$ cat src/rtl/uart_rx.sv
// 8N1 UART receiver: two-flop input sync, mid-bit sampling FSM, one-cycle
// data_valid / frame_err strobes, BREAK state to ride out a held-low line.
module uart_rx #(
  parameter int CLK_FREQ  = 50_000_000,
  parameter int BAUD_RATE = 115200
) (
  input  logic       clk,
  input  logic       reset_n,
  input  logic       rx,
  output logic [7:0] data_out,
  output logic       data_valid,
  output logic       frame_err,
  output logic       busy
);
  localparam int CLKS_PER_BIT = CLK_FREQ / BAUD_RATE;
  localparam int HALF_BIT     = CLKS_PER_BIT / 2;
  localparam int CW           = $clog2(CLKS_PER_BIT);
  localparam logic [CW-1:0] CNT_LAST = CW'(CLKS_PER_BIT - 1);
  localparam logic [CW-1:0] CNT_HALF = CW'(HALF_BIT - 1);

  typedef enum logic [2:0] {IDLE, START, DATA, STOP, BREAK} state_t;

  state_t          state;
  logic [1:0]      sync;
  logic            rx_s;
  logic [CW-1:0]   clk_cnt;
  logic [2:0]      bit_idx;
  logic [7:0]      shift;

  assign rx_s = sync[1];
  assign busy = (state != IDLE);

  always_ff @(posedge clk) begin
    if (!reset_n) begin
      sync       <= 2'b11;
      state      <= IDLE;
      clk_cnt    <= '0;
      bit_idx    <= '0;
      shift      <= '0;
      data_out   <= '0;
      data_valid <= 1'b0;
      frame_err  <= 1'b0;
    end else begin
      sync       <= {sync[0], rx};
      data_valid <= 1'b0;
      frame_err  <= 1'b0;
      case (state)
        IDLE: begin
          if (!rx_s) begin
            state   <= START;
            clk_cnt <= '0;
          end
        end
        START: begin
          // Re-check the line half a bit in; a high here was only a glitch.
          if (clk_cnt == CNT_HALF) begin
            clk_cnt <= '0;
            if (!rx_s) begin
              state   <= DATA;
              bit_idx <= '0;
            end else begin
              state <= IDLE;
            end
          end else begin
            clk_cnt <= clk_cnt + 1'b1;
          end
        end
        DATA: begin
          if (clk_cnt == CNT_LAST) begin
            clk_cnt        <= '0;
            shift[bit_idx] <= rx_s;
            if (bit_idx == 3'd7) state <= STOP;
            else                 bit_idx <= bit_idx + 3'd1;
          end else begin
            clk_cnt <= clk_cnt + 1'b1;
          end
        end
        STOP: begin
          if (clk_cnt == CNT_LAST) begin
            clk_cnt <= '0;
            if (rx_s) begin
              data_out   <= shift;
              data_valid <= 1'b1;
              state      <= IDLE;
            end else begin
              frame_err <= 1'b1;
              state     <= BREAK;
            end
          end else begin
            clk_cnt <= clk_cnt + 1'b1;
          end
        end
        BREAK: begin
          // Hold off until the line recovers so a stuck-low rx is not a new start.
          if (rx_s) state <= IDLE;
        end
        default: state <= IDLE;
      endcase
    end
  end
endmodule
$ cat config.mk
export PLATFORM = asap7
export DESIGN_NAME = uart_rx
export DESIGN_NICKNAME = d
export VERILOG_FILES = /design/src/rtl/uart_rx.sv
export SDC_FILE = /design/constraint.sdc
export NUM_CORES = 1
export LEC_CHECK = 0
export BUFFER_PORTS_ARGS = -buffer_cell BUFx2_ASAP7_75t_R
export CAP_MARGIN = 20
export CORE_UTILIZATION = 50
export CORNER = BC
export CTS_CLUSTER_DIAMETER = 20
export CTS_CLUSTER_SIZE = 12
export DETAILED_ROUTE_END_ITERATION = 10
export GPL_TIMING_DRIVEN = 0
export PLACE_DENSITY_LB_ADDON = 0.05
export SYNTH_ARGS = -nofsm -noshare
export SYNTH_HDL_FRONTEND = slang
export SYNTH_SLANG_ARGS = --single-unit
$ cat constraint.sdc
# times in ps, capacitances in fF
create_clock -name clk -period 270 [get_ports clk]
set_clock_uncertainty 10 [all_clocks]
set_input_delay 40.5 -clock clk [delete_from_list [all_inputs] [get_ports clk]]
set_output_delay 40.5 -clock clk [all_outputs]
set_load 2 [all_outputs]
Yosys cells after proc, flatten, opt, wreduce, memory -nomap -nowiden
Index checks and enable logic that the tools add are counted.

Output and inout port bits: 11. Register bits: 35. Bits of input ports: 3.

Reduce and logical (&&, ||, !) cells: 12. Eq/ne operators: 15. Add/subtract/negate cells: 2. Order comparisons: 2. Multiplexer cells: 23.

Operators with widths (count): 2-to-1 mux 3 bit (11); 2-to-1 mux 9 bit (3); case mux 9 bit (3 select lines) (1); != test 2 bit (second input constant) (8); case mux 3 bit (5 select lines) (1); adder 9 x 1 -> 9 bit (second input constant) (1); equality test 9 x 8 -> 1 bit (second input constant) (1); equality test 9 bit (second input constant) (1); bitwise mux 8 bit (1); equality test 3 x 2 -> 1 bit (second input constant) (2); equality test 3 bit (second input constant) (2); case mux 3 bit (2 select lines) (1); AND reduction 3 bit (2); AND reduction 6 bit (1); nonzero test 3 bit (2); AND reduction 5 bit (1); < comparator 3 x 4 -> 1 bit (second input constant) (1); AND reduction 2 bit (2); adder 3 x 1 -> 3 bit (second input constant) (1); demux 1 bit (select 3 bit) (1); equality test 3 x 1 -> 1 bit (second input constant) (1); greater-or-equal comparator 3 x 1 -> 1 bit (second input constant) (1); logical NOT 3 bit (1); 2-to-1 mux 1 bit (3); other kinds (4) (4).

Logic depth before layout (Yosys ltp)
Gate-level depths: netlist of the first run.

Depth after elaboration: 5. Depth in mapped cells: 9.

Worst setup path after synthesis of the first run
OpenSTA, ideal clock, no wires.

Path kind: register to register. Start point: register clk_cnt[5]. End point: register data_out[6]. Clock period less this slack: 245.8 ps. Library setup time: 15.2 ps. Required time: 244.8 ps. Arrival: 220.6 ps. Cell stages (with the launch flop): 10. Path slack: 24.2 ps. Cells stage by stage: DFFHQNx1 BUFx6f OR4x1 OR5x1 BUFx3 OR5x1 BUFx6f BUFx12f NAND2x1 OA211x2.

Word-level cells in the longest chain between the ends: 2.

RTL lines: from (decl) (line 26) `logic [CW-1:0] clk_cnt;`; from (signal assigned) (line 65) `clk_cnt <= clk_cnt + 1'b1;`; from (signal assigned) (line 75) `clk_cnt <= clk_cnt + 1'b1;`; from (signal assigned) (line 90) `clk_cnt <= clk_cnt + 1'b1;`; equality test 9 bit (line 79) `if (clk_cnt == CNT_LAST) begin`; AND reduction 3 bit (no source line); to (signal assigned) (line 82) `data_out <= shift;`; to (decl) (line 10) `output logic [7:0] data_out,`.

No other way between the ends. A chain may end at the register's enable or synchronous reset.

Worst setup path after layout of the first run
Start point: register clk_cnt[5]. End point: register data_out[7].

The elaborated chain is that of the path after synthesis.

==> results.py, run 1 <==
metrics = {
    "logic_synthesis": {
        "synth.top_cell.area_share_pct": 38.0,
        "synthDistinctLibCells": 28,
        "synth_compound_area_share_pct": 17.5,
        "netlist_top_cells_area": "DFFHQNx1 38%, NAND2x1 6.8%, OA211x2 6.1%",
        "synth_nets": 220,
        "synth-simple-area-share_pct": 31.6,
        "ys_seq_area_share_pct": 38.0,
        "synthCells": 217,
        "synthXorXnorAreaFrac_pct": 2.98,
        "synth_fa_ha_area_share_pct": 0,
        "synth_comb_area_leader": "simple AND/OR/NAND/NOR gates",
        "synth_top_cell_by_area": "DFFHQNx1",
        "syn_area_per_cell_um2": 0.124,
        "ys_ff_latch": 35,
        "syn_area_um2": 26.9,
        "yosys_warnings": 1,
    },
    "detailed_routing": {
        "drt-pass1-iter-count": 3,
        "via_per_inst": 6.42,
        "drtIter0Drc": 31,
        "drc": 0,
        "antenna_left": 0,
        "wire_per_inst_um": 1.58,
        "routed_wl_um": 456,
        "via_count": 1855,
    },
    "power_and_ir_drop": {
        "clock_power_share_pct": 25.2,
        "swShare_pct": 31.0,
        "ir_drop_mv": 3.75,
        "power_frac_comb_pct": 29.4,
        "seq_power_share_pct": 45.4,
        "intPower_uw": 341,
        "p_per_area_nw_per_um2": 16400,
        "p_leak_nw": 20.2,
        "p_sw_uw": 153,
    },
    "timing": {
        "fin_crit_ps": 258,
        "hold_viol_final": 0,
        "slew_headroom_pct": 86.7,
        "setup_viol": 0,
        "finalMaxSlewViolations": 0,
        "max_freq_mhz": 3870,
        "final.setup.tns_ps": 0,
        "tightest_slew_ps": 42.5,
        "fin_hold_ws_ps": 3.43,
        "post-route-period-util_pct": 95.6,
        "rsz0062_at_grt": "no",
    },
    "floorplan": {
        "io_pins": 14,
        "std_cell_rows": 26,
        "dieArea_um2": 87.0,
        "coreArea_um2": 51.2,
        "initial_core_util_pct": 52.5,
        "die_width_um": 9.33,
        "dieHeight_um": 9.33,
    },
    "layout": {
        "area_growth_pct": 11.7,
        "fin_nets": 239,
        "final_common_cell": "DFFHQNx1",
        "final_area_um2": 30.0,
        "antennaDiodeCount": 0,
        "stdcell_count": 289,
        "final_cell_mix": "35 x DFFHQNx1, 30 x INVx1, 27 x BUFx2",
        "drive_gt1_share_pct": 33.3,
    },
    "clock_network": {
        "cts_made_buffers": 5,
        "clock-sinks": 35,
        "hold_buffers": 0,
        "cts_tree": "done",
        "ctsResizeCount": 0,
        "cts_htree_levels": 2,
        "cts_buffer_depth": 2,
        "cts.clk_slew.worst_paths_ps": 24,
        "clock_latency_ps": 38,
        "postCtsSetupBuffers": 0,
        "ctsRootBufferMaster": "BUFx2",
    },
    "placed_design": {
        "dp_hpwl_um": 330,
        "dpl.cell_count": 281,
        "numPortBuffers": 12,
        "gp_congestion": 0.539,
        "dpl_cell_area_um2": 29.3,
    },
    "global_routing": {
        "grt_max_degree": 11,
        "grt-ovfl-total": 0,
        "grt_pass1_vias": 1625,
        "grt_pass1_wl_um": 729,
        "track_usage_pct": 6.61,
    },
    "worst_setup_path": {
        "path_class": "reg2reg",
        "crit_fanout": 10,
        "required_ps": 292,
        "worstSetupEndpointType": "flop",
        "critPathLaunchType": "flop",
        "critPathArrivalTime_ps": 280,
    },
    "outcome": {
        "outcome": "finished, final reports clean",
    },
    "flow_run": {
        "drv_cap": 0,
    },
    "min_path": {
        "hold_class": "in2reg",
    },
}
[worst max-delay path: stages (launching register included)]
cell and delay (ps):
DFFHQNx1 40, BUFx6f 17, OR4x1 26, OR5x1 33
BUFx3 20, OR5x1 37, BUFx6f 18, BUFx12f 16
NAND2x1 7, OA211x2 20
[cell type report]
type | count | area (um^2)
plain buffers | 13 | 1.37
inverters | 30 | 1.31
clock buffers | 8 | 0.744
well taps | 52 | 1.52
multi-input cells | 139 | 14.0
repair buffers | 12 | 0.875
flip-flops and latches | 35 | 10.2
fillers | 275 | 21.2
[flip-flops by register name (all words and copies together), names as in the netlist]
signal / cells
bit_idx: 3
clk_cnt: 9
data_out: 8
data_valid: 1
frame_err: 1
shift: 8
state: 3
sync: 2
[cells in the mapped netlist, drive strengths merged]
master,count
OR4,4
BUF,13
OR3,8
AND2,15
INV,30
AO32,1
AOI211,3
OR5,3
AO21,15
AND3,16
NAND2,21
NOR2,11
OA211,14
NOR3,1
AND5,3
AND4,6
AOI21,2
OR2,4
AO211,1
XNOR2,1
DFFHQN,35
XOR2,4
OA21,4
OAI21,2
[path summary, 6_finish.rpt]
path                            cells after the start  slack [ps]           to        from
worst max-delay path                                9          12  data_out[7]  clk_cnt[5]
worst min-delay path                                2           3      sync[0]          rx
worst max register to register                      9          12  data_out[7]  clk_cnt[5]
worst min register to register                      1          20      sync[1]     sync[0]
[power by group through the flow]
stage	Sequential [mW]	Combinational, mW	Clock, mW
detailed placement	0.232	0.144	0
global route	0.225	0.151	0.131
CTS	0.224	0.144	0.125
floorplan	0.230	0.129	0
finish	0.224	0.145	0.124
global placement	0.232	0.142	0
[cell families after synthesis]
family / Yosys count
compound gates: 42
simple gates: 92
buf+inv: 43
flops: 35
xor+xnor: 5
[per-stage QoR]
stage	worst slack (ps)	utilization, %	power [mW]
4_1_cts	13.8	58.6	0.494
6_report	11.8	58.6	0.493
5_1_grt	6.96	58.6	0.508
3_3_place_gp	14.3	57.2	0.374
2_1_floorplan	24.2	-	0.360
3_5_place_dp	11.4	57.2	0.376
[per-layer routing]
metal / track usage, % / vias up / part of all wire (%) / wire (um)
M1: - / 770 / - / -
M5: 2.59 / 0 / 2.2 / 10
M3: 11.9 / 94 / 45 / 204
M4: 1.97 / 12 / 8.1 / 37
M2: 15.9 / 979 / 45 / 203
M6: 0 / 0 / 0 / 0
M7: 0 / - / 0 / 0
(Power assumes the default switching activity.)
==> inputs of run 2 (changes only) <==
ABC_AREA = 1   (was default)
==> results.py, run 2 <==
metrics = {
    "floorplan": {
        "io_pins": 14,
        "dieArea_um2": 99.3,
        "coreArea_um2": 62.2,
        "die_width_um": 9.97,
        "initial_core_util_pct": 51.0,
        "dieHeight_um": 9.97,
        "std_cell_rows": 29,
    },
    "timing": {
        "rsz0062_at_grt": "no",
        "fin_crit_ps": 205,
        "hold_viol_final": 0,
        "slew_headroom_pct": 74.6,
        "post-route-period-util_pct": 75.8,
        "setup_viol": 0,
        "max_freq_mhz": 4890,
        "tightest_slew_ps": 81.4,
        "final.setup.tns_ps": 0,
        "finalMaxSlewViolations": 0,
    },
    "worst_setup_path": {
        "crit_slowest_cell": "DFFHQNx1",
        "crit_buf_inv": 2,
        "critPathLaunchType": "flop",
        "required_ps": 287,
        "path_class": "reg2reg",
        "rr_worst_depth": 8,
        "cp_cell_sequence": "NAND2x2 > NOR2x2 > AND2x2 > INVx1 > OAI21x1 > INVx1 > OAI21x1 > AOI21x1",
        "critPathMaxStageDelay_ps": 59,
        "worstSetupEndpointType": "flop",
        "r2r_slack_ps": 65,
        "r2r_end": "bit_idx[0]",
        "critPathArrivalTime_ps": 222,
        "crit_fanout": 5,
        "timing.rr.start": "state[1]",
        "cp_top_family": "simple AND/OR/NAND/NOR gates",
    },
    "clock_network": {
        "cts_buffer_depth": 2,
        "ctsResizeCount": 0,
        "cts_tree": "done",
        "ctsRootBufferMaster": "BUFx2",
        "cts_made_buffers": 5,
        "postCtsSetupBuffers": 0,
        "clock-sinks": 35,
        "clock_latency_ps": 38,
        "cts_htree_levels": 2,
        "cts.clk_slew.worst_paths_ps": 25,
    },
    "placed_design": {
        "numPortBuffers": 12,
        "dp_hpwl_um": 372,
        "gp_congestion": 0.534,
        "dpl.cell_count": 320,
    },
    "layout": {
        "largest_register_ffs": 9,
        "top_regs": "clk_cnt x9, data_out x8, shift x8",
        "largest-register": "clk_cnt",
        "final_common_cell": "DFFHQNx1",
        "antennaDiodeCount": 0,
        "fin_nets": 273,
        "drive_gt1_share_pct": 30.0,
        "stdcell_count": 328,
        "final_cell_mix": "35 x DFFHQNx1, 34 x INVx1, 30 x NOR2x1",
        "fillers": 366,
        "area_growth_pct": 10.6,
    },
    "logic_synthesis": {
        "synth_ff_type": "DFFHQNx1",
        "synth.top_cell.area_share_pct": 32.2,
        "synthCells": 250,
        "synth-async-reset-ratio_pct": 0,
        "ys_ff_latch": 35,
        "syn_area_per_cell_um2": 0.127,
        "syn_area_um2": 31.7,
        "synth_most_common_cell": "DFFHQNx1",
        "ys_seq_area_share_pct": 32.2,
        "netlist_top_cells_area": "DFFHQNx1 32%, NOR2x1 8.3%, NAND3x1 8.1%",
        "synth_top_cell_by_area": "DFFHQNx1",
        "yosys-top-cells-count": "35 x DFFHQNx1, 34 x INVx1, 30 x NOR2x1",
        "synth_nets": 253,
        "synthDistinctLibCells": 27,
        "yosys_warnings": 1,
    },
    "global_routing": {
        "grt_pass1_wl_um": 804,
        "grt-ovfl-total": 0,
        "grt_pass1_vias": 1853,
        "track_usage_pct": 6.33,
        "grt_max_degree": 11,
    },
    "power_and_ir_drop": {
        "p_leak_nw": 22.1,
        "ir_drop_mv": 2.67,
        "p_per_area_nw_per_um2": 11700,
    },
    "min_path": {
        "holdPathStages": 2,
        "worstHoldEndpoint": "sync[0]",
        "hold_class": "in2reg",
        "hold_start": "rx",
    },
    "flow_run": {
        "drv_cap": 0,
    },
    "detailed_routing": {
        "via_count": 1880,
        "drc": 0,
        "wl_m4_um": 19,
        "wire_per_inst_um": 1.43,
        "wl_m2_um": 196,
        "m3_length_um": 243,
        "via_per_inst": 5.73,
        "routed_wl_um": 470,
        "antenna_left": 0,
        "drtIter0Drc": 13,
        "drt-pass1-iter-count": 2,
    },
    "outcome": {
        "outcome": "finished, final reports clean",
    },
}
-- run 2: cell types whose count changed after synthesis, sizes merged, moves of 5 or more --
cell,before,now
OA21,4,11
OR3,8,2
OAI21,2,15
BUF,13,7
INV,30,42
OA211,14,0
AOI21,2,20
AND3,16,8
NAND3,0,17
NOR2,11,37
AND4,6,0
AO21,15,10
-- run 2: cell type report --
cell class | count | area (um^2) | share of cell area, %
plain buffers | 7 | 0.948 | 2.70
clock buffers | 7 | 0.714 | 2.04
inverters | 42 | 2.04 | 5.82
multi-input cells | 166 | 18.5 | 52.8
flip-flops and latches | 35 | 10.2 | 29.1
well taps | 58 | 1.69 | 4.82
repair buffers | 13 | 0.948 | 2.70
-- run 2: per-stage QoR --
stage / setup WS, ps / utilization (%) / power, mW / cell area (um^2) / hold slack [ps]
2_1_floorplan: 77.9 / - / 0.286 / 31.7 / 20.4
3_3_place_gp: 68.8 / 55.2 / 0.294 / 34.3 / 20.7
3_5_place_dp: 68.2 / 55.2 / 0.294 / 34.3 / 20.9
4_1_cts: 65.5 / 56.4 / 0.414 / 35.1 / 4.28
5_1_grt: 55.8 / 56.4 / 0.423 / 35.1 / 3.64
6_report: 65.4 / 56.4 / 0.411 / 35.1 / 5.19
-- run 2: logic make-up (layout without fill, tap and decap cells) --
family                    after synthesis  in the layout  synth area share [%]
AOI/OAI and AO/OA                      56             56                  19.2
xor gates and xnor gates                3              3                  1.52
buffers and inverters                  49             69                  9.42
DFF                                    35             35                  32.2
and+or+nand+nor                       107            107                  37.7
-- run 2: how the worst max path moves through the flow --
stage / cells after the start / end / start / slack (ps)
3_3_place_gp: 8 / clk_cnt[5] / clk_cnt[0] / 69
5_1_grt: 8 / clk_cnt[2] / clk_cnt[4] / 56
2_1_floorplan: 8 / bit_idx[1] / state[1] / 78
6_report: 8 / bit_idx[0] / state[1] / 65
3_5_place_dp: 8 / clk_cnt[5] / clk_cnt[4] / 68
4_1_cts: 8 / clk_cnt[0] / clk_cnt[4] / 65
-- run 2: report_power, final --
part           switching [mW]  leakage [nW]  internal (mW)
clock network          0.0661         0.533         0.0589
logic                  0.0482          15.9         0.0319
registers             0.00638          5.71          0.200
total                   0.121          22.1          0.291
-- run 2: routing by layer --
| layer | track usage [%] | share of wire (%) | vias up |
|---|---|---|---|
| M5 | 1.89 | 2.1 | 0 |
| M6 | 0 | 0 | 0 |
| M7 | 0 | 0 | - |
| M4 | 2.01 | 4.0 | 12 |
| M1 | - | - | 826 |
| M3 | 13.4 | 52 | 35 |
| M2 | 13.3 | 42 | 1007 |
-- run 2: repair_timing --
action,in CTS,in global routing
endpoints found under the setup margin,0,0
hold buffers,1,0
endpoints found under the hold margin,1,0
==> inputs of run 3 (changes only) <==
clock period = 202 ps   (was 270 ps; I/O delays follow)
==> results.py, run 3 (synthesized netlist as in run 2, its figures left out) <==
metrics = {
    "outcome": {
        "outcome": "finished, final reports clean",
    },
    "detailed_routing": {
        "drc": 0,
        "via_count": 1915,
        "routed_wl_um": 473,
        "drt-pass1-iter-count": 2,
        "drtIter0Drc": 12,
        "via_per_inst": 5.72,
        "wire_per_inst_um": 1.41,
        "antenna_left": 0,
    },
    "power_and_ir_drop": {
        "power_frac_comb_pct": 20.5,
        "p_leak_nw": 23.4,
        "p_sw_uw": 161,
        "swShare_pct": 29.1,
        "ir_drop_mv": 3.57,
        "intPower_uw": 394,
        "clock_power_share_pct": 29.9,
        "finalPower_uw": 555,
        "p_per_area_nw_per_um2": 15500,
        "seq_power_share_pct": 49.5,
    },
    "floorplan": {
        "dieHeight_um": 9.97,
        "io_pins": 14,
        "coreArea_um2": 62.2,
        "initial_core_util_pct": 51.0,
        "die_width_um": 9.97,
        "dieArea_um2": 99.3,
        "std_cell_rows": 29,
    },
    "layout": {
        "largest-register": "clk_cnt",
        "fin_nets": 280,
        "regArea_um2": 10.3,
        "final_util_pct": 57.6,
        "antennaDiodeCount": 0,
        "largest_register_ffs": 9,
        "top_regs": "clk_cnt x9, data_out x8, shift x8",
        "area_growth_pct": 12.9,
        "drive_gt1_share_pct": 35.0,
        "multiInputGateArea_um2": 18.5,
        "final_area_um2": 35.8,
        "final_cell_mix": "34 x INVx1, 30 x NOR2x1, 27 x DFFHQNx1",
        "final_common_cell": "INVx1",
        "fillers": 357,
    },
    "timing": {
        "slew_headroom_pct": 74.4,
        "tightest_slew_ps": 81.9,
        "post-route-period-util_pct": 97.3,
        "fin_crit_ps": 197,
        "hold_viol_final": 0,
        "layout_setup_ws_ps": 5.38,
        "rsz0062_at_grt": "yes",
        "fin_hold_ws_ps": 4.10,
        "max_freq_mhz": 5090,
        "setup_viol": 0,
        "finalMaxSlewViolations": 0,
    },
    "global_routing": {
        "track_usage_pct": 6.34,
        "grt_pass1_vias": 1851,
        "grt_util_m4_pct": 2.01,
        "grt_max_degree": 11,
        "use_m3_pct": 13.4,
        "top_usage_layer": "M3",
        "grt-ovfl-total": 0,
        "grtUsagem2_pct": 13.3,
        "grt_pass1_wl_um": 804,
    },
    "worst_setup_path": {
        "worstSetupEndpointType": "flop",
        "timing.rr.start": "state[1]",
        "critPathLaunchType": "flop",
        "critPathArrivalTime_ps": 215,
        "r2r_slack_ps": 5,
        "rr_worst_depth": 6,
        "r2r_end": "clk_cnt[6]",
        "crit_fanout": 8,
        "path_class": "reg2reg",
        "required_ps": 220,
    },
    "clock_network": {
        "cts_made_buffers": 5,
        "ctsRootBufferMaster": "BUFx2",
        "cts.clk_slew.worst_paths_ps": 25,
        "cts_htree_levels": 2,
        "cts_tree": "done",
        "clock-sinks": 35,
        "cts_buffer_depth": 2,
        "clock_latency_ps": 38,
    },
    "min_path": {
        "worstHoldEndpoint": "sync[1]",
        "hold_start": "reset_n",
        "hold_class": "in2reg",
        "holdPathStages": 3,
    },
    "flow_run": {
        "drv_cap": 0,
    },
    "placed_design": {
        "dp_slack_ps": 0.198,
        "gp_congestion": 0.534,
        "dpl_cell_area_um2": 34.3,
        "numPortBuffers": 12,
        "dp_hpwl_um": 372,
    },
}
## run 3: changes by cell type in the layout (fill, tap and decap cells not counted), sizes merged
cell,change
BUF,+7
## run 3: worst max-delay path, cell delays in order, from the launching register on
cell,delay [ps]
DFFHQNx2,57
AND2x2,21
AO21x1,18
BUFx6f,17
NOR3x1,24
XOR2x2,29
NOR2x1,8
## run 3: final cells by class
cell class | instances | area share [%]
repair buffers | 20 | 4.32
flip-flops and latches | 35 | 28.8
plain buffers | 7 | 2.65
inverters | 42 | 5.70
clock buffers | 7 | 2.00
multi-input cells | 166 | 51.8
well taps | 58 | 4.72
## run 3: layer usage
metal  vias up  wire [um]
M7           -          0
M4          12         21
M6           0          0
M3          39        240
M1         840          -
M5           0         10
M2        1024        200
## run 3: repair_timing
item,CTS,global route
resized for setup,3,6
hold endpoints to repair,9,0
hold buffers,2,0
setup endpoints to repair,11,11
pin swaps,0,3
setup buffers,0,6
## run 3: worst max path at each step
stage / startpoint / endpoint / slack [ps] / depth (start not counted)
6_report: state[1] / clk_cnt[6] / 5 / 6
3_5_place_dp: clk_cnt[4] / clk_cnt[5] / 0.2 / 8
5_1_grt: clk_cnt[4] / clk_cnt[2] / -0.8 / 8
2_1_floorplan: state[1] / bit_idx[1] / 10 / 8
3_3_place_gp: clk_cnt[0] / clk_cnt[5] / 0.8 / 8
4_1_cts: state[1] / state[0] / 2 / 8
## run 3: power by group through the flow
stage	logic (mW)	registers (mW)	clock network, mW
after floorplan	0.0969	0.285	0
after CTS	0.108	0.276	0.169
after global routing	0.119	0.276	0.177
final	0.114	0.275	0.166
after global placement	0.107	0.286	0
after detailed placement	0.107	0.286	0
## run 3: stage by stage
| stage | instances | TNS [ps] |
|---|---|---|
| 2_1_floorplan | 250 | 0 |
| 3_3_place_gp | 320 | 0 |
| 3_5_place_dp | 320 | 0 |
| 4_1_cts | 329 | 0 |
| 5_1_grt | 335 | -0.795 |
| 6_report | 335 | 0 |
